<file path="src/rtl/mips_pkg.sv">
`default_nettype none
// ============================================================================
//  Module      : mips_pkg
//  Description : Encodings and default addresses shared by the fetch-address
//                unit, its branch comparator and its bus interface.
//                  PCSRC_* : next-PC source select (3 bit)
//                  BR_*    : branch condition select (3 bit)
//                  DEF_RESET_PC / DEF_EXC_VECTOR : default address constants
//  Revision    : 1.0  initial release
// ============================================================================
package mips_pkg;

   // Next-PC source select. Codes 3'b110/3'b111 are reserved and fall back
   // to sequential fetch.
   typedef enum logic [2:0] {
      PCSRC_SEQ  = 3'b000,
      PCSRC_BR   = 3'b001,
      PCSRC_JMP  = 3'b010,
      PCSRC_JR   = 3'b011,
      PCSRC_EXC  = 3'b100,
      PCSRC_ERET = 3'b101
   } pc_src_e;

   // Branch condition select. Codes 3'b110/3'b111 are never taken.
   typedef enum logic [2:0] {
      BR_EQ  = 3'b000,
      BR_NE  = 3'b001,
      BR_LEZ = 3'b010,
      BR_GTZ = 3'b011,
      BR_LTZ = 3'b100,
      BR_GEZ = 3'b101
   } br_cond_e;

   localparam logic [31:0] DEF_RESET_PC   = 32'h0000_3000;
   localparam logic [31:0] DEF_EXC_VECTOR = 32'h0000_4180;

endpackage : mips_pkg
`default_nettype wire

</file>
<file path="src/rtl/pc_unit_if.sv">
`default_nettype none
// ============================================================================
//  Module      : pc_unit_if
//  Description : Control/fetch bus between the controller + register file and
//                the fetch-address unit.
//                Controller -> unit : stall, pc_src[2:0], br_cond[2:0],
//                                     rs_val, rt_val, instr[31:0],
//                                     int_req, int_en
//                Unit -> controller : pc, pc_plus4, epc, exl, exc_taken,
//                                     br_taken (+ addr_err when the macro
//                                     PC_UNIT_ALIGN_CHECK_EN is defined)
//                Modports: master (controller side), slave (pc_unit side).
//  Revision    : 1.0  initial release
// ============================================================================
interface pc_unit_if #(
   parameter int WIDTH = 32
);
   logic             stall;
   logic [2:0]       pc_src;
   logic [2:0]       br_cond;
   logic [WIDTH-1:0] rs_val;
   logic [WIDTH-1:0] rt_val;
   logic [31:0]      instr;
   logic             int_req;
   logic             int_en;

   logic [WIDTH-1:0] pc;
   logic [WIDTH-1:0] pc_plus4;
   logic [WIDTH-1:0] epc;
   logic             exl;
   logic             exc_taken;
   logic             br_taken;
`ifdef PC_UNIT_ALIGN_CHECK_EN
   logic             addr_err;
`endif

   modport master (
      output stall, pc_src, br_cond, rs_val, rt_val, instr, int_req, int_en,
`ifdef PC_UNIT_ALIGN_CHECK_EN
      input  addr_err,
`endif
      input  pc, pc_plus4, epc, exl, exc_taken, br_taken
   );

   modport slave (
      input  stall, pc_src, br_cond, rs_val, rt_val, instr, int_req, int_en,
`ifdef PC_UNIT_ALIGN_CHECK_EN
      output addr_err,
`endif
      output pc, pc_plus4, epc, exl, exc_taken, br_taken
   );

endinterface : pc_unit_if
`default_nettype wire

</file>
<file path="src/rtl/pc_unit_br_cmp.sv">
`default_nettype none
// ============================================================================
//  Module      : br_cmp
//  Description : Purely combinational branch-condition evaluator.
//                  rs_val, rt_val [WIDTH] : register operands
//                  br_cond [3]            : condition select (BR_*)
//                  taken                  : condition holds
//                beq/bne compare rs against rt; the remaining conditions test
//                rs as a signed value against zero. Reserved codes never take.
//  Revision    : 1.0  initial release
// ============================================================================
module br_cmp
   import mips_pkg::*;
#(
   parameter int WIDTH = 32
) (
   input  wire logic [WIDTH-1:0] rs_val,
   input  wire logic [WIDTH-1:0] rt_val,
   input  wire logic [2:0]       br_cond,
   output logic                  taken
);

   logic w_eq;
   logic w_zero;
   logic w_neg;

   assign w_eq   = (rs_val == rt_val);
   assign w_zero = (rs_val == '0);
   assign w_neg  = rs_val[WIDTH-1];

   always_comb begin
      taken = 1'b0;
      case (br_cond)
         BR_EQ  : taken = w_eq;
         BR_NE  : taken = ~w_eq;
         BR_LEZ : taken = w_neg | w_zero;
         BR_GTZ : taken = ~w_neg & ~w_zero;
         BR_LTZ : taken = w_neg;
         BR_GEZ : taken = ~w_neg;
         default: taken = 1'b0;
      endcase
   end

endmodule : br_cmp
`default_nettype wire

</file>
<file path="src/rtl/pc_unit.sv">
`default_nettype none
// ============================================================================
//  Module      : pc_unit
//  Description : Fetch-address unit. Owns the PC, EPC and exception-level
//                flag; resolves branches internally and arbitrates stall,
//                synchronous exception, external interrupt and ERET.
//  Ports       : clk    - clock, rising edge
//                rst_n  - asynchronous active-low reset
//                bus    - pc_unit_if.slave (control inputs, fetch outputs)
//  Parameters  : WIDTH (>= 28), RESET_PC, EXC_VECTOR
//  Options     : PC_UNIT_ALIGN_CHECK_EN - misaligned non-exception targets
//                raise a synchronous exception and pulse bus.addr_err.
//  Revision    : 1.0  initial release
// ============================================================================
module pc_unit
   import mips_pkg::*;
#(
   parameter int               WIDTH      = 32,
   parameter logic [WIDTH-1:0] RESET_PC   = WIDTH'(DEF_RESET_PC),
   parameter logic [WIDTH-1:0] EXC_VECTOR = WIDTH'(DEF_EXC_VECTOR)
) (
   input  wire logic clk,
   input  wire logic rst_n,
   pc_unit_if.slave  bus
);

   localparam logic [WIDTH-1:0] c_four = WIDTH'(4);

   // ------------------------------------------------------------------------
   // State
   // ------------------------------------------------------------------------
   logic [WIDTH-1:0] r_pc;
   logic [WIDTH-1:0] r_epc;
   logic             r_exl;
   logic             r_exc_taken;

   logic [WIDTH-1:0] w_pc_nxt;
   logic [WIDTH-1:0] w_epc_nxt;
   logic             w_exl_nxt;
   logic             w_exc_nxt;

   // ------------------------------------------------------------------------
   // Candidate targets
   // ------------------------------------------------------------------------
   logic [WIDTH-1:0] w_pc_plus4;
   logic [WIDTH-1:0] w_br_off;
   logic [WIDTH-1:0] w_br_tgt;
   logic [WIDTH-1:0] w_jmp_tgt;
   logic [WIDTH-1:0] w_next;
   logic             w_cond;
   logic             w_br_taken;
   logic             w_sync;
   logic             w_irq_go;
   logic             w_unused;

   assign w_pc_plus4 = r_pc + c_four;

   // sext(imm16) << 2; WIDTH >= 28 guarantees the replication count is > 0
   assign w_br_off = {{(WIDTH-18){bus.instr[15]}}, bus.instr[15:0], 2'b00};

   br_cmp #(
      .WIDTH   (WIDTH)
   ) u_br_cmp (
      .rs_val  (bus.rs_val),
      .rt_val  (bus.rt_val),
      .br_cond (bus.br_cond),
      .taken   (w_cond)
   );

   assign w_br_taken = w_cond & (bus.pc_src == PCSRC_BR);
   assign w_br_tgt   = w_br_taken ? (w_pc_plus4 + w_br_off) : w_pc_plus4;

   // Region jump keeps the PC bits above the 256 MB segment, if any exist.
   generate
      if (WIDTH > 28) begin : g_jmp_region
         assign w_jmp_tgt = {r_pc[WIDTH-1:28], bus.instr[25:0], 2'b00};
      end else begin : g_jmp_flat
         assign w_jmp_tgt = {bus.instr[25:0], 2'b00};
      end
   endgenerate

   // Opcode field is decoded by the controller, not here.
   assign w_unused = &{1'b0, bus.instr[31:26]};

   // Normal (non-exception) next PC. ERET's destination is included so an
   // interrupt arriving alongside it has a well-defined resume address, even
   // though that case keeps the old EPC.
   always_comb begin
      w_next = w_pc_plus4;
      case (bus.pc_src)
         PCSRC_BR  : w_next = w_br_tgt;
         PCSRC_JMP : w_next = w_jmp_tgt;
         PCSRC_JR  : w_next = bus.rs_val;
         PCSRC_ERET: w_next = r_epc;
         default   : w_next = w_pc_plus4;
      endcase
   end

`ifdef PC_UNIT_ALIGN_CHECK_EN
   logic w_misalign;
   logic r_addr_err;

   // Only a register-indirect jump can produce a misaligned target in
   // practice, but every normal path is checked.
   assign w_misalign = (bus.pc_src != PCSRC_EXC) && (w_next[1:0] != 2'b00);
   assign w_sync     = (bus.pc_src == PCSRC_EXC) | w_misalign;
`else
   assign w_sync     = (bus.pc_src == PCSRC_EXC);
`endif

   // Level-sensitive: a request seen during a stall is simply re-sampled on
   // the next unstalled cycle.
   assign w_irq_go = bus.int_req & bus.int_en & ~r_exl & ~bus.stall;

   // ------------------------------------------------------------------------
   // Next-state arbitration: stall > sync exception > interrupt > eret > normal
   // ------------------------------------------------------------------------
   always_comb begin
      w_pc_nxt  = r_pc;
      w_epc_nxt = r_epc;
      w_exl_nxt = r_exl;
      w_exc_nxt = 1'b0;
      if (!bus.stall) begin
         if (w_sync) begin
            w_epc_nxt = r_pc;
            w_pc_nxt  = EXC_VECTOR;
            w_exl_nxt = 1'b1;
            w_exc_nxt = 1'b1;
         end else if (w_irq_go) begin
            // A simultaneous ERET is squashed: EPC keeps its value.
            w_epc_nxt = (bus.pc_src == PCSRC_ERET) ? r_epc : w_next;
            w_pc_nxt  = EXC_VECTOR;
            w_exl_nxt = 1'b1;
            w_exc_nxt = 1'b1;
         end else if (bus.pc_src == PCSRC_ERET) begin
            w_pc_nxt  = r_epc;
            w_exl_nxt = 1'b0;
         end else begin
            w_pc_nxt  = w_next;
         end
      end
   end

   always_ff @(posedge clk or negedge rst_n) begin
      if (!rst_n) begin
         r_pc        <= RESET_PC;
         r_epc       <= '0;
         r_exl       <= 1'b0;
         r_exc_taken <= 1'b0;
      end else begin
         r_pc        <= w_pc_nxt;
         r_epc       <= w_epc_nxt;
         r_exl       <= w_exl_nxt;
         r_exc_taken <= w_exc_nxt;
      end
   end

`ifdef PC_UNIT_ALIGN_CHECK_EN
   // Flags the exception entry caused by the alignment check; pulses in the
   // same cycle as exc_taken.
   always_ff @(posedge clk or negedge rst_n) begin
      if (!rst_n) begin
         r_addr_err <= 1'b0;
      end else begin
         r_addr_err <= ~bus.stall & w_misalign;
      end
   end

   assign bus.addr_err = r_addr_err;
`endif

   // ------------------------------------------------------------------------
   // Outputs
   // ------------------------------------------------------------------------
   assign bus.pc        = r_pc;
   assign bus.pc_plus4  = w_pc_plus4;
   assign bus.epc       = r_epc;
   assign bus.exl       = r_exl;
   assign bus.exc_taken = r_exc_taken;
   assign bus.br_taken  = w_br_taken;

endmodule : pc_unit
`default_nettype wire

</file>
<file path="src/flat_wrapper.sv">
// flat-port wrapper written by rule: the top's interface ports become plain ports
module pc_unit_flat import mips_pkg::*;
#(
   parameter int               WIDTH      = 32,
   parameter logic [WIDTH-1:0] RESET_PC   = WIDTH'(DEF_RESET_PC),
   parameter logic [WIDTH-1:0] EXC_VECTOR = WIDTH'(DEF_EXC_VECTOR)
)
  (clk, rst_n, bus_stall, bus_pc_src, bus_br_cond, bus_rs_val, bus_rt_val, bus_instr, bus_int_req, bus_int_en, bus_pc, bus_pc_plus4, bus_epc, bus_exl, bus_exc_taken, bus_br_taken);
  pc_unit_if #(.WIDTH(WIDTH)) bus_i ();
  input  wire logic clk;
  input  wire logic rst_n;
  input wire logic [$bits(bus_i.stall)-1:0] bus_stall;
  input wire logic [$bits(bus_i.pc_src)-1:0] bus_pc_src;
  input wire logic [$bits(bus_i.br_cond)-1:0] bus_br_cond;
  input wire logic [$bits(bus_i.rs_val)-1:0] bus_rs_val;
  input wire logic [$bits(bus_i.rt_val)-1:0] bus_rt_val;
  input wire logic [$bits(bus_i.instr)-1:0] bus_instr;
  input wire logic [$bits(bus_i.int_req)-1:0] bus_int_req;
  input wire logic [$bits(bus_i.int_en)-1:0] bus_int_en;
  output wire logic [$bits(bus_i.pc)-1:0] bus_pc;
  output wire logic [$bits(bus_i.pc_plus4)-1:0] bus_pc_plus4;
  output wire logic [$bits(bus_i.epc)-1:0] bus_epc;
  output wire logic [$bits(bus_i.exl)-1:0] bus_exl;
  output wire logic [$bits(bus_i.exc_taken)-1:0] bus_exc_taken;
  output wire logic [$bits(bus_i.br_taken)-1:0] bus_br_taken;
  assign bus_i.stall = bus_stall;
  assign bus_i.pc_src = bus_pc_src;
  assign bus_i.br_cond = bus_br_cond;
  assign bus_i.rs_val = bus_rs_val;
  assign bus_i.rt_val = bus_rt_val;
  assign bus_i.instr = bus_instr;
  assign bus_i.int_req = bus_int_req;
  assign bus_i.int_en = bus_int_en;
  assign bus_pc = bus_i.pc;
  assign bus_pc_plus4 = bus_i.pc_plus4;
  assign bus_epc = bus_i.epc;
  assign bus_exl = bus_i.exl;
  assign bus_exc_taken = bus_i.exc_taken;
  assign bus_br_taken = bus_i.br_taken;
  pc_unit #(.WIDTH(WIDTH), .RESET_PC(RESET_PC), .EXC_VECTOR(EXC_VECTOR)) u_core (.clk(clk), .rst_n(rst_n), .bus(bus_i));
endmodule
</file>
<file path="config.mk">
export PLATFORM = ihp-sg13g2
export DESIGN_NAME = pc_unit_flat
export DESIGN_NICKNAME = d
export VERILOG_FILES = /design/src/rtl/mips_pkg.sv /design/src/rtl/pc_unit_if.sv /design/src/rtl/pc_unit_br_cmp.sv /design/src/rtl/pc_unit.sv /design/src/flat_wrapper.sv
export SDC_FILE = /design/constraint.sdc
export NUM_CORES = 1
export LEC_CHECK = 0
export ABC_CLOCK_PERIOD_IN_PS = 6900
export BUFFER_PORTS_ARGS = -buffer_cell sg13g2_buf_1
export CAP_MARGIN = 20
export CORE_UTILIZATION = 52
export DETAILED_ROUTE_END_ITERATION = 16
export PLACE_DENSITY_LB_ADDON = 0.25
export SYNTH_ARGS = -nofsm -noshare
export SYNTH_HDL_FRONTEND = slang
export SYNTH_SLANG_ARGS = --single-unit
</file>
<file path="constraint.sdc">
create_clock -name clk -period 6.9 [get_ports clk]
set_input_delay 1.035 -clock clk [delete_from_list [all_inputs] [get_ports clk]]
set_output_delay 1.035 -clock clk [all_outputs]
set_load 0.05 [all_outputs]
</file>
[Word level (Yosys, flattened, before mapping)]
Cells that the tools add are included.
Cells by class
  mux-type cells: 14
  bitwise gates (word level): 11
  shifts and indexed selects: 0
  $add $sub $neg: 2
  order comparisons: 0
  equality and inequality tests: 11
  multiply operators: 0
  div/mod/pow operators: 0
  reductions and logical operators: 6
Operators by type and width (number)
  $mux 32: 6
  $pmux 32 s3: 1
  $add 32x3->32 const B: 1
  $add 32x32->32: 1
  $eq 32x32->1: 1
  $logic_not 32->1: 1
  $eq 3x2->1 const B: 4
  $eq 3x3->1 const B: 4
  $eq 3x1->1 const B: 2
  $mux 1: 6
  $pmux 1 s6: 1
  $and 1x1->1: 5
  $not 1->1: 5
  $reduce_and 2->1: 2
  $logic_not 3->1: 1
  $reduce_bool 3->1: 1
  $reduce_bool 2->1: 1
  $or 1x1->1: 1
Storage, ports and cells
  bits in writable memories: 0
  ROM bits: 0
  output and inout bits: 99
  bits of input ports: 107
  bits in latches: 0
  memories: 0
  flip-flop bits (word level): 66

[Depth between registers and ports, before layout]
Gate-level depths: netlist of the first run.
  word-level depth: 10
  depth in mapped cells: 19
  depth with buffers taken out: 13

[Cells and area by module]
A second synthesis of the first run with hierarchy kept.
Second synthesis, totals
  cells, all modules: 1165
  area, all modules: 14011.9 µm²
Modules (own cells, without submodules)
  pc_unit: instances 1, area an instance 13161.0 µm², cells an instance 1095
  br_cmp: instances 1, area an instance 851.0 µm², cells an instance 70

[Worst setup path before layout of the first run]
Ideal clock, no wire load.
  path type: in2out
  from: input port bus_rs_val[17]
  to: output port bus_br_taken
  data required time: 5.865 ns
  stages: 11
  buffers on the path: 2
  setup slack: 3.607 ns
  arrival time: 2.258 ns
  path through: xnor2_1 -> nand4_1 -> nor4_1 -> nand3b_1 -> nand3_1 -> and3_1 -> buf_1 -> nor2_1 -> nand2_1 -> buf_1 -> inv_1
Between the ends
  word-level cells in the longest chain between the ends: 5
Ends and longest elaborated chain
  from (decl): line flat_wrapper.sv:15  | input wire logic [$bits(bus_i.rs_val)-1:0] bus_rs_val;
  $logic_not 32->1: line pc_unit_br_cmp.sv:28  | assign w_zero = (rs_val == '0);
  $not 1->1: line pc_unit_br_cmp.sv:37  | BR_GTZ : taken = ~w_neg & ~w_zero;
  $and 1x1->1: line pc_unit_br_cmp.sv:37
  $pmux 1 s6 (*): line pc_unit_br_cmp.sv:33  | case (br_cond)
  $and 1x1->1 (*): line pc_unit.sv:70  | assign w_br_taken = w_cond & (bus.pc_src == PCSRC_BR);
  to (decl): line flat_wrapper.sv:25  | output wire logic [$bits(bus_i.br_taken)-1:0] bus_br_taken;
Every way passes the cells marked *; elsewhere a longest branch is shown, timed or not.

[Worst setup path after layout of the first run]
Ends and elaborated chain as after synthesis.

==> results of run 1 <==
-- per-layer routing --
layer | part of all wire [%] | vias up | wire length (um)
Metal3 | 43 | 671 | 19910
Metal2 | 46 | 4673 | 21300
Metal1 | - | 4642 | -
Metal5 | 0.22 | - | 101
Metal4 | 9.9 | 16 | 4523
-- registers in the layout (all words and copies together), names as in the netlist --
| name | cells |
|---|---|
| u_core.bus.epc | 32 |
| u_core.bus.exl | 1 |
| u_core.bus.exc_taken | 1 |
| u_core.bus.pc | 32 |
-- power breakdown --
| part | internal (uW) | switching, uW |
|---|---|---|
| clock network | 353 | 155 |
| registers | 639 | 70.1 |
| logic | 219 | 562 |
-- worst reg2reg max path: cells and delay by family, from the launching register on --
family / cells / stage delay, ns
simple gates: 4 / 1.01
buf+inv: 1 / 0.22
flops: 1 / 0.27
xor+xnor: 2 / 0.45
mux: 1 / 0.24
compound gates: 5 / 1.26
-- layout by cell type, fill, tap and decap left out, types with 4 or more instances in the layout --
master,synthesis,layout
and4_1,7,7
or4_1,9,9
dfrbpq_1,66,66
buf_1,97,307
nand4_1,31,31
a221oi_1,29,29
o21ai_1,152,152
nor3_2,4,4
nand2_1,123,123
buf_16,0,16
nor4_1,35,35
xnor2_1,68,68
and3_1,14,14
and2_1,16,16
or3_1,8,8
mux2_1,40,40
nor2b_1,10,10
nand3_1,29,29
a21oi_1,87,87
inv_1,66,80
nor3_1,45,45
or2_1,18,18
nand2b_1,17,17
xor2_1,11,11
and3_2,6,6
a21o_1,20,20
nor2_2,4,4
nor2_1,81,81
a22oi_1,53,53
-- cells by family after synthesis --
family                    count (synthesis)  synth area share [%]
DFF                                      66                 22.68
buffers and inverters                   194                 10.41
xor gates and xnor gates                 79                 8.043
muxes                                    40                 5.090
AOI/OAI and AO/OA                       342                 24.08
and+or+nand+nor                         464                 29.70
-- per-stage QoR --
step,utilization [%],setup slack (ns)
after floorplan,-,3.607
after global placement,57.27,2.759
after detailed placement,57.27,2.710
after CTS,60.34,2.701
after global routing,60.34,2.528
final,60.34,2.709
-- how the worst max path moves through the flow --
stage | from | end
floorplan | bus_rs_val[17] | bus_br_taken
global placement | bus_rs_val[11] | bus_br_taken
detailed placement | bus_rs_val[2] | bus_br_taken
CTS | bus_rs_val[17] | bus_br_taken
global route | bus_rs_val[17] | bus_br_taken
finish | bus_rs_val[17] | bus_br_taken
-- layout make-up --
| cell class | instances | area [um^2] | share of cell area (%) |
|---|---|---|---|
| multi-input cells | 925 | 9542 | 58.92 |
| clock buffers | 17 | 749.3 | 4.627 |
| clock inverters | 14 | 76.20 | 0.4705 |
| repair buffers | 307 | 2228 | 13.76 |
| flip-flops and latches | 66 | 3233 | 19.96 |
| inverters | 67 | 366.5 | 2.263 |
==> flow_summary_export.csv, run 1 <==
group,metric,value,unit
placed_design,hpwl,37350,um
clocking,cts_made_buffers,17,
timing,fmax,238.6,MHz
global_routing,grt_pass1_wl,67460,um
synthesis,synth_commonest_cells,"152 x o21ai_1, 123 x nand2_1, 97 x buf_1",
timing,hold_viol,0,
die,die_x,200.6,um
timing,slew_viol_final,0,
global_routing,grt-busiest-layer,"Metal2",
clocking,clock_path_buffers,2,
worst_setup_path,cp.depth,11,
flow_run,cap_violations,0,
timing,finalSetupTns,0,ns
synthesis,syn-cell-area,0.01426,mm^2
worst_setup_path,path_delay_family,"simple AND/OR/NAND/NOR gates",
worst_setup_path,critical_path.endpoint_type,"output pin",
cells_and_area,stdcell_area,0.01620,mm^2
worst_hold_path,hold_path_depth,2,
global_routing,grtUsageTotal,14.96,%
worst_setup_path,slowest_delay,0.32,ns
worst_setup_path,r2r_end,"u_core.bus.pc[25]",
placed_design,dpl-instance-area,0.01537,mm^2
worst_hold_path,hold_path.class,"flop to flop",
synthesis,ys_warn_count,1,
detailed_routing,drtIter0Drc,921,
synthesis,synth_seq_cells,66,
detailed_routing,drc,0,
synthesis,synth.distinct_cells,36,
detailed_routing,antenna_left,0,
die,dieArea,0.04024,mm^2
synthesis,ys_seq_area_share,22.68,%
detailed_routing,drtPass1Iterations,5,
clocking,ctsResizeCount,0,
die,die_y,200.6,um
synthesis,syn_inst,1185,
detailed_routing,routedWlPerCell,32.83,um
worst_hold_path,hp-start,"u_core.bus.epc[29]",
cells_and_area,n_antenna_cell,0,
power,ir_drop,4.774,mV
timing,max_slew_margin,75.18,%
worst_hold_path,hold_path_end,"u_core.bus.epc[29]",
synthesis,synth_top_area_share,22.68,%
global_routing,use_metal2,37.84,%
worst_setup_path,crit_chain,"buf_1, xnor2_1, nand4_1, nor4_1, a21oi_1, nor3_1, nor3_1, nor2_1, nand2_1, inv_1, buf_1",
timing,drv_fanout,1,
clocking,root_buffer,"buf_8",
synthesis,syn_nets,1292,
synthesis,syn_avg_cell_area,12.03,um^2
cells_and_area,final_cells,1396,
run_status,status,"complete, but fails checks",
power,powerDensity,123.4,mW/mm^2
detailed_routing,via_per_inst,7.165,
worst_setup_path,critPathKind,"input port to output pin",
die,taps,0,
power,total_power,1998,uW
synthesis,post-synth-top-count-cell,"o21ai_1",
cells_and_area,syn_to_final_growth,13.58,%
cells_and_area,drive_gt1_share,2.650,%
clocking,clk_pin_slew,0.03,ns
worst_setup_path,cp.required,5.86,ns
placed_design,post-place-cells,1365,
worst_setup_path,reg2reg_slack,3.31,ns
die,num_rows,43,
timing,setup_violations,0,
power,leakage,0.7308,uW
global_routing,grt_max_degree,17,
timing,hold_slack,0.2991,ns
run_status,failed_checks,"fanout limit",
worst_setup_path,worst_r2r_path_depth,13,
clocking,insertion_delay,0.30,ns
global_routing,grt_use_metal3,22.72,%
clocking,tritoncts,"done",
timing,skew,0.007057,ns
global_routing,grt_util_metal4,0.9541,%
synthesis,yosysTopAreaCell,"dfrbpq_1",
worst_setup_path,r2r_start,"u_core.bus.pc[3]",
global_routing,grt_pass1_vias,9149,
synthesis,synth_area_leaders,"dfrbpq_1 23%, o21ai_1 9.7%, xnor2_1 6.9%",
worst_setup_path,startpoint_type,"input port",
detailed_routing,drt_wl_total,45830,um
global_routing,grt_overflow,0,
cells_and_area,layout.nets,1491,
die,fp.coreArea,0.02684,mm^2
timing,period_minus_slack,4.191,ns
clocking,postCtsHoldBufs,0,
die,start_util,53.13,%
synthesis,synth_flop_cell,"dfrbpq_1",
placed_design,portBuffers,199,
die,io_pins,206,
clocking,clock-sinks,66,
worst_setup_path,slowest_stage,"nor2_1",
cells_and_area,num-fill-cells,1551,
detailed_routing,vias,10002,
clocking,cts_setup_buffers,0,
global_routing,antenna_found_initial,0,
worst_setup_path,arrival,3.16,ns
placed_design,gp_congestion,0.5996,
worst_setup_path,path_max_fanout,7,
clocking,cts.htree.levels,4,
worst_setup_path,cp_num_buf_inv,3,
timing,rsz0062_at_grt,"no",
timing,worst_slew_pin_slew,0.6224,ns
timing,finalCritPeriodShare,60.74,%
No activity file was read; power rests on OpenSTA's default activity.
==> inputs of run 2 (changes only) <==
--- a/config.mk
+++ b/config.mk
@@ -5,7 +5,7 @@
 export SDC_FILE = /design/constraint.sdc
 export NUM_CORES = 1
 export LEC_CHECK = 0
-export ABC_CLOCK_PERIOD_IN_PS = 6900
+export ABC_CLOCK_PERIOD_IN_PS = 3500
 export BUFFER_PORTS_ARGS = -buffer_cell sg13g2_buf_1
 export CAP_MARGIN = 20
 export CORE_UTILIZATION = 52
==> constraint.sdc (replaced) <==
create_clock -name clk -period 3.5 [get_ports clk]
set_input_delay 0.525 -clock clk [delete_from_list [all_inputs] [get_ports clk]]
set_output_delay 0.525 -clock clk [all_outputs]
set_load 0.05 [all_outputs]
==> flow_summary_export.csv, run 2 (same netlist as run 1, synthesis figures left out) <==
group,metric,value,unit
run_status,status,"complete, but fails checks",
run_status,failed_checks,"fanout limit",
clocking,postCtsHoldBufs,0,
worst_setup_path,critPathKind,"flop to output pin",
worst_setup_path,arrival,2.65,ns
clocking,clock-sinks,66,
worst_setup_path,startpoint_type,"flop",
clocking,insertion_delay,0.30,ns
die,die_x,200.6,um
detailed_routing,drtIter0Drc,753,
cells_and_area,drive_gt1_share,2.703,%
placed_design,portBuffers,199,
timing,hold_slack,0.2992,ns
cells_and_area,n_antenna_cell,0,
power,ir_drop,13.52,mV
die,io_pins,206,
placed_design,post-place-cells,1375,
die,start_util,53.13,%
global_routing,grtUsageTotal,14.91,%
timing,slew_viol_final,0,
flow_run,cap_violations,0,
clocking,clk_pin_slew,0.03,ns
power,powerDensity,242.5,mW/mm^2
detailed_routing,drc,0,
die,taps,0,
worst_setup_path,path_max_fanout,8,
worst_setup_path,critical_path.endpoint_type,"output pin",
cells_and_area,layout_commonest_cell,"buf_1",
timing,rsz0062_at_grt,"no",
global_routing,grt_max_degree,17,
detailed_routing,antenna_left,0,
global_routing,grt_pass1_vias,9133,
global_routing,grt_pass1_wl,67280,um
timing,max_slew_margin,75.78,%
detailed_routing,metal3_length,19420,um
cells_and_area,syn_to_final_growth,14.20,%
timing,finalCritPeriodShare,90.74,%
die,fp.coreArea,0.02684,mm^2
detailed_routing,metal4_length,4235,um
clocking,clock_path_buffers,2,
power,total_power,3948,uW
clocking,root_buffer,"buf_8",
timing,hold_viol,0,
timing,setup_violations,0,
die,dieArea,0.04024,mm^2
power,leakage,0.7242,uW
timing,skew,0.004069,ns
clocking,tritoncts,"done",
global_routing,antenna_found_initial,0,
detailed_routing,routedWlPerCell,32.42,um
placed_design,gp_congestion,0.5842,
timing,period_minus_slack,3.176,ns
cells_and_area,final_cells,1406,
die,num_rows,43,
cells_and_area,layout.nets,1501,
power,p_comb_share,39.2,%
power,clkPwrFrac,25.4,%
clocking,cts_setup_buffers,0,
clocking,cts.htree.levels,4,
detailed_routing,vias,9927,
worst_setup_path,cp.required,2.97,ns
power,p_sw,1555,uW
timing,drv_fanout,1,
detailed_routing,drt_wl_total,45580,um
timing,fmax,314.9,MHz
detailed_routing,wl_metal2,21660,um
detailed_routing,via_per_inst,7.060,
power,switching_share,39.39,%
clocking,ctsResizeCount,0,
cells_and_area,mostFrequentLayoutCells,"316 x buf_1, 152 x o21ai_1, 123 x nand2_1",
power,p_int,2392,uW
placed_design,hpwl,37440,um
detailed_routing,drtPass1Iterations,6,
global_routing,grt_overflow,0,
clocking,cts_made_buffers,17,
worst_hold_path,hold_path.class,"flop to flop",
power,seq_power_share,35.4,%
die,die_y,200.6,um
timing,finalSetupTns,0,ns
timing,worst_slew_pin_slew,0.6072,ns
-- run 2: changes by cell type in the layout (fill, tap and decap cells not counted) --
cell | before | now
buf_1 | 307 | 316
buf_8 | 1 | 2
-- run 2: routing by layer --
metal | up-vias | track usage [%] | share of wire, %
Metal4 | 37 | 1.065 | 9.3
Metal1 | 4661 | - | -
Metal2 | 4653 | 37.49 | 48
Metal5 | - | 0 | 0.57
Metal3 | 576 | 22.72 | 43
-- run 2: final timing paths --
| kind | startpoint | end | slack [ns] | cells past startpoint |
|---|---|---|---|---|
| worst min-delay path | u_core.bus.epc[24] | u_core.bus.epc[24] | 0.30 | 2 |
| max in group asynchronous | rst_n | u_core.bus.epc[1] | 2.11 | 4 |
| worst min register to register | u_core.bus.epc[24] | u_core.bus.epc[24] | 0.30 | 2 |
| min in group asynchronous | rst_n | u_core.bus.pc[26] | 0.61 | 1 |
| worst max-delay path | u_core.bus.pc[4] | bus_pc_plus4[27] | 0.32 | 8 |
| worst max register to register | u_core.bus.pc[4] | u_core.bus.pc[26] | 0.40 | 15 |
-- run 2: critical path, stage by stage (launching register included) --
cell and delay [ns]:
dfrbpq_1 0.26, nand4_1 0.36, buf_1 0.21, nor3_2 0.29, and4_1 0.35, and2_1 0.21, xnor2_1 0.28, inv_1 0.18
buf_1 0.22
-- run 2: final cells by class --
type | instances | area (um^2)
Clock inverter | 14 | 76.20
Timing Repair Buffer | 317 | 2317
Inverter | 67 | 366.5
Clock buffer | 17 | 749.3
Fill cell | 1569 | 10550
Sequential cell | 66 | 3233
Multi-Input combinational cell | 925 | 9542
-- run 2: power by group through the flow --
stage               registers, uW  logic (uW)  clock network [uW]
CTS                          1390        1540                1010
global placement             1400        1510                   0
global route                 1410        1660                1040
finish                       1400        1550                1000
floorplan                    1640         877                   0
detailed placement           1400        1530                   0
-- run 2: stage by stage --
step / setup WS [ns] / util, % / area (um^2)
after CTS: 0.3737 / 60.67 / 16280
after floorplan: 0.5898 / - / 14260
after detailed placement: 0.4531 / 57.60 / 15460
after global placement: 0.4851 / 57.60 / 15460
final: 0.3242 / 60.67 / 16280
after global routing: 0.07701 / 60.67 / 16280
==> inputs of run 3 (changes only) <==
--- a/config.mk
+++ b/config.mk
@@ -10,6 +10,7 @@
 export CAP_MARGIN = 20
 export CORE_UTILIZATION = 52
 export DETAILED_ROUTE_END_ITERATION = 16
+export GPL_TIMING_DRIVEN = 0
 export PLACE_DENSITY_LB_ADDON = 0.25
 export SYNTH_ARGS = -nofsm -noshare
 export SYNTH_HDL_FRONTEND = slang
==> flow_summary_export.csv, run 3 (same netlist as run 1, synthesis figures left out) <==
group,metric,value,unit
worst_setup_path,crit_chain,"buf_8, buf_1, nand4_1, buf_4, buf_1, nor2_2, buf_8, buf_2, nand4_1, buf_4, nor2_2, xnor2_1, inv_1, nand3_1, nor4_2, and3_1, mux2_1, mux2_1, a221oi_1, o21ai_1",
run_status,status,"complete, but fails checks",
placed_design,portBuffers,189,
die,dieArea,0.04024,mm^2
clocking,clk_pin_slew,0.03,ns
cells_and_area,n_antenna_cell,0,
timing,worst_slew_pin_slew,0.6886,ns
global_routing,grt_pass1_wl,76640,um
worst_setup_path,path_delay_family,"simple AND/OR/NAND/NOR gates",
worst_setup_path,slowest_stage,"nor4_2",
flow_run,cap_violations,0,
detailed_routing,antenna_left,0,
timing,finalSetupTns,0,ns
cells_and_area,drive_gt1_share,4.591,%
worst_setup_path,cp_num_buf_inv,8,
clocking,cts.htree.levels,4,
clocking,cts_made_buffers,17,
worst_setup_path,cp.depth,20,
power,ir_drop,5.579,mV
timing,setup_violations,0,
clocking,clock_path_buffers,2,
power,p_sw,1623,uW
detailed_routing,routedWlPerCell,35.43,um
die,die_y,200.6,um
worst_setup_path,cp.required,3.67,ns
detailed_routing,drtIter0Drc,1331,
cells_and_area,layout.nets,1598,
detailed_routing,wl_metal2,21550,um
global_routing,grt_max_degree,17,
worst_setup_path,r2r_end,"u_core.bus.epc[31]",
detailed_routing,via_per_inst,7.174,
power,total_power,4075,uW
power,powerDensity,237.1,mW/mm^2
placed_design,hpwl,43210,um
detailed_routing,drtPass1Iterations,5,
cells_and_area,layout_commonest_cell,"buf_1",
die,start_util,53.13,%
power,p_comb_share,41.7,%
cells_and_area,mostFrequentLayoutCells,"382 x buf_1, 152 x o21ai_1, 123 x nand2_1",
clocking,clock-sinks,66,
die,num_rows,43,
timing,period_minus_slack,3.327,ns
timing,drv_fanout,1,
global_routing,grt_overflow,0,
die,taps,0,
worst_setup_path,arrival,3.49,ns
worst_setup_path,worst_r2r_path_depth,20,
placed_design,dpl-instance-area,0.01628,mm^2
timing,setup_slack,0.1734,ns
power,leakage,0.6822,uW
run_status,failed_checks,"fanout limit",
power,p_int,2452,uW
timing,fmax,300.6,MHz
timing,skew,0.01891,ns
worst_setup_path,slowest_delay,0.27,ns
detailed_routing,drt_wl_total,53240,um
timing,max_slew_margin,72.54,%
worst_hold_path,hold_path_end,"u_core.bus.epc[5]",
die,io_pins,206,
power,clkPwrFrac,25.0,%
power,switching_share,39.81,%
detailed_routing,vias,10783,
cells_and_area,stdcell_area,0.01719,mm^2
global_routing,grtUsageTotal,17.43,%
power,seq_power_share,33.3,%
worst_setup_path,r2r_start,"u_core.bus.pc[4]",
detailed_routing,metal4_length,8156,um
timing,hold_viol,0,
timing,slew_viol_final,0,
global_routing,grt_pass1_vias,9995,
placed_design,gp_congestion,0.6044,
clocking,tritoncts,"done",
worst_setup_path,reg2reg_slack,0.17,ns
detailed_routing,metal3_length,23040,um
worst_setup_path,startpoint_type,"flop",
detailed_routing,drc,0,
die,die_x,200.6,um
worst_hold_path,hold_path.class,"flop to flop",
clocking,root_buffer,"buf_8",
placed_design,dp_worst_setup_slack,0.04357,ns
worst_setup_path,critPathKind,"flop to flop",
global_routing,antenna_found_initial,0,
timing,finalCritPeriodShare,95.05,%
worst_hold_path,hold_path_depth,2,
clocking,insertion_delay,0.31,ns
cells_and_area,syn_to_final_growth,20.52,%
worst_hold_path,hp-start,"u_core.bus.epc[5]",
worst_setup_path,path_max_fanout,8,
worst_setup_path,critical_path.endpoint_type,"flop",
die,fp.coreArea,0.02684,mm^2
timing,hold_slack,0.2971,ns
## run 3: final cells by class
type / count / area [um^2]
sequential: 66 / 3233
clock inverter: 14 / 76.20
buffer: 127 / 1118
multi-input combinational: 925 / 9542
clock buffer: 17 / 749.3
fill: 1527 / 9653
timing repair buffer: 287 / 2101
inverter: 67 / 366.5
## run 3: metrics by stage
step,utilization [%],cells
after floorplan,-,1185
after global placement,58.24,1374
after detailed placement,60.65,1463
after CTS,63.72,1494
after global routing,64.03,1503
final,64.03,1503
## run 3: routing by layer
layer / global-route usage [%] / vias to the layer above / share of wire, %
Metal5: 0.1060 / - / 0.95
Metal4: 3.761 / 74 / 15
Metal3: 27.32 / 957 / 43
Metal2: 40.24 / 4875 / 40
Metal1: - / 4877 / -
## run 3: worst max path at each step
| stage | startpoint | end | slack, ns |
|---|---|---|---|
| after floorplan | u_core.bus.pc[9] | u_core.bus.epc[31] | 0.59 |
| after global placement | bus_instr[0] | u_core.bus.epc[22] | 0.43 |
| after detailed placement | u_core.bus.pc[4] | u_core.bus.epc[31] | 0.04 |
| after CTS | u_core.bus.pc[4] | u_core.bus.epc[31] | 0.003 |
| after global routing | u_core.bus.pc[4] | u_core.bus.epc[31] | -0.02 |
| final | u_core.bus.pc[4] | u_core.bus.epc[31] | 0.17 |
## run 3: worst reg2reg max path, stage delays in order, from the launching register on
cell and delay, ns:
dfrbpq_1 0.20, buf_8 0.09, buf_1 0.19, nand4_1 0.18
buf_4 0.12, buf_1 0.16, nor2_2 0.15, buf_8 0.12
buf_2 0.15, nand4_1 0.17, buf_4 0.14, nor2_2 0.14
xnor2_1 0.15, inv_1 0.10, nand3_1 0.16, nor4_2 0.27
and3_1 0.18, mux2_1 0.10, mux2_1 0.19, a221oi_1 0.15
o21ai_1 0.09
## run 3: timing repair
item | 4_1_cts | 5_1_grt
setup buffers | 0 | 9
hold buffers | 0 | 0
resized for setup | 0 | 1
endpoints found under the hold margin | 0 | 0
endpoints found under the setup margin | 0 | 22
## run 3: power groups by stage
| stage | clock network [uW] | registers [uW] | logic, uW |
|---|---|---|---|
| 3_3_place_gp | 0 | 1360 | 1600 |
| 5_1_grt | 1060 | 1370 | 1800 |
| 4_1_cts | 1020 | 1360 | 1670 |
| 2_1_floorplan | 0 | 1640 | 877 |
| 6_report | 1020 | 1360 | 1700 |
| 3_5_place_dp | 0 | 1360 | 1660 |
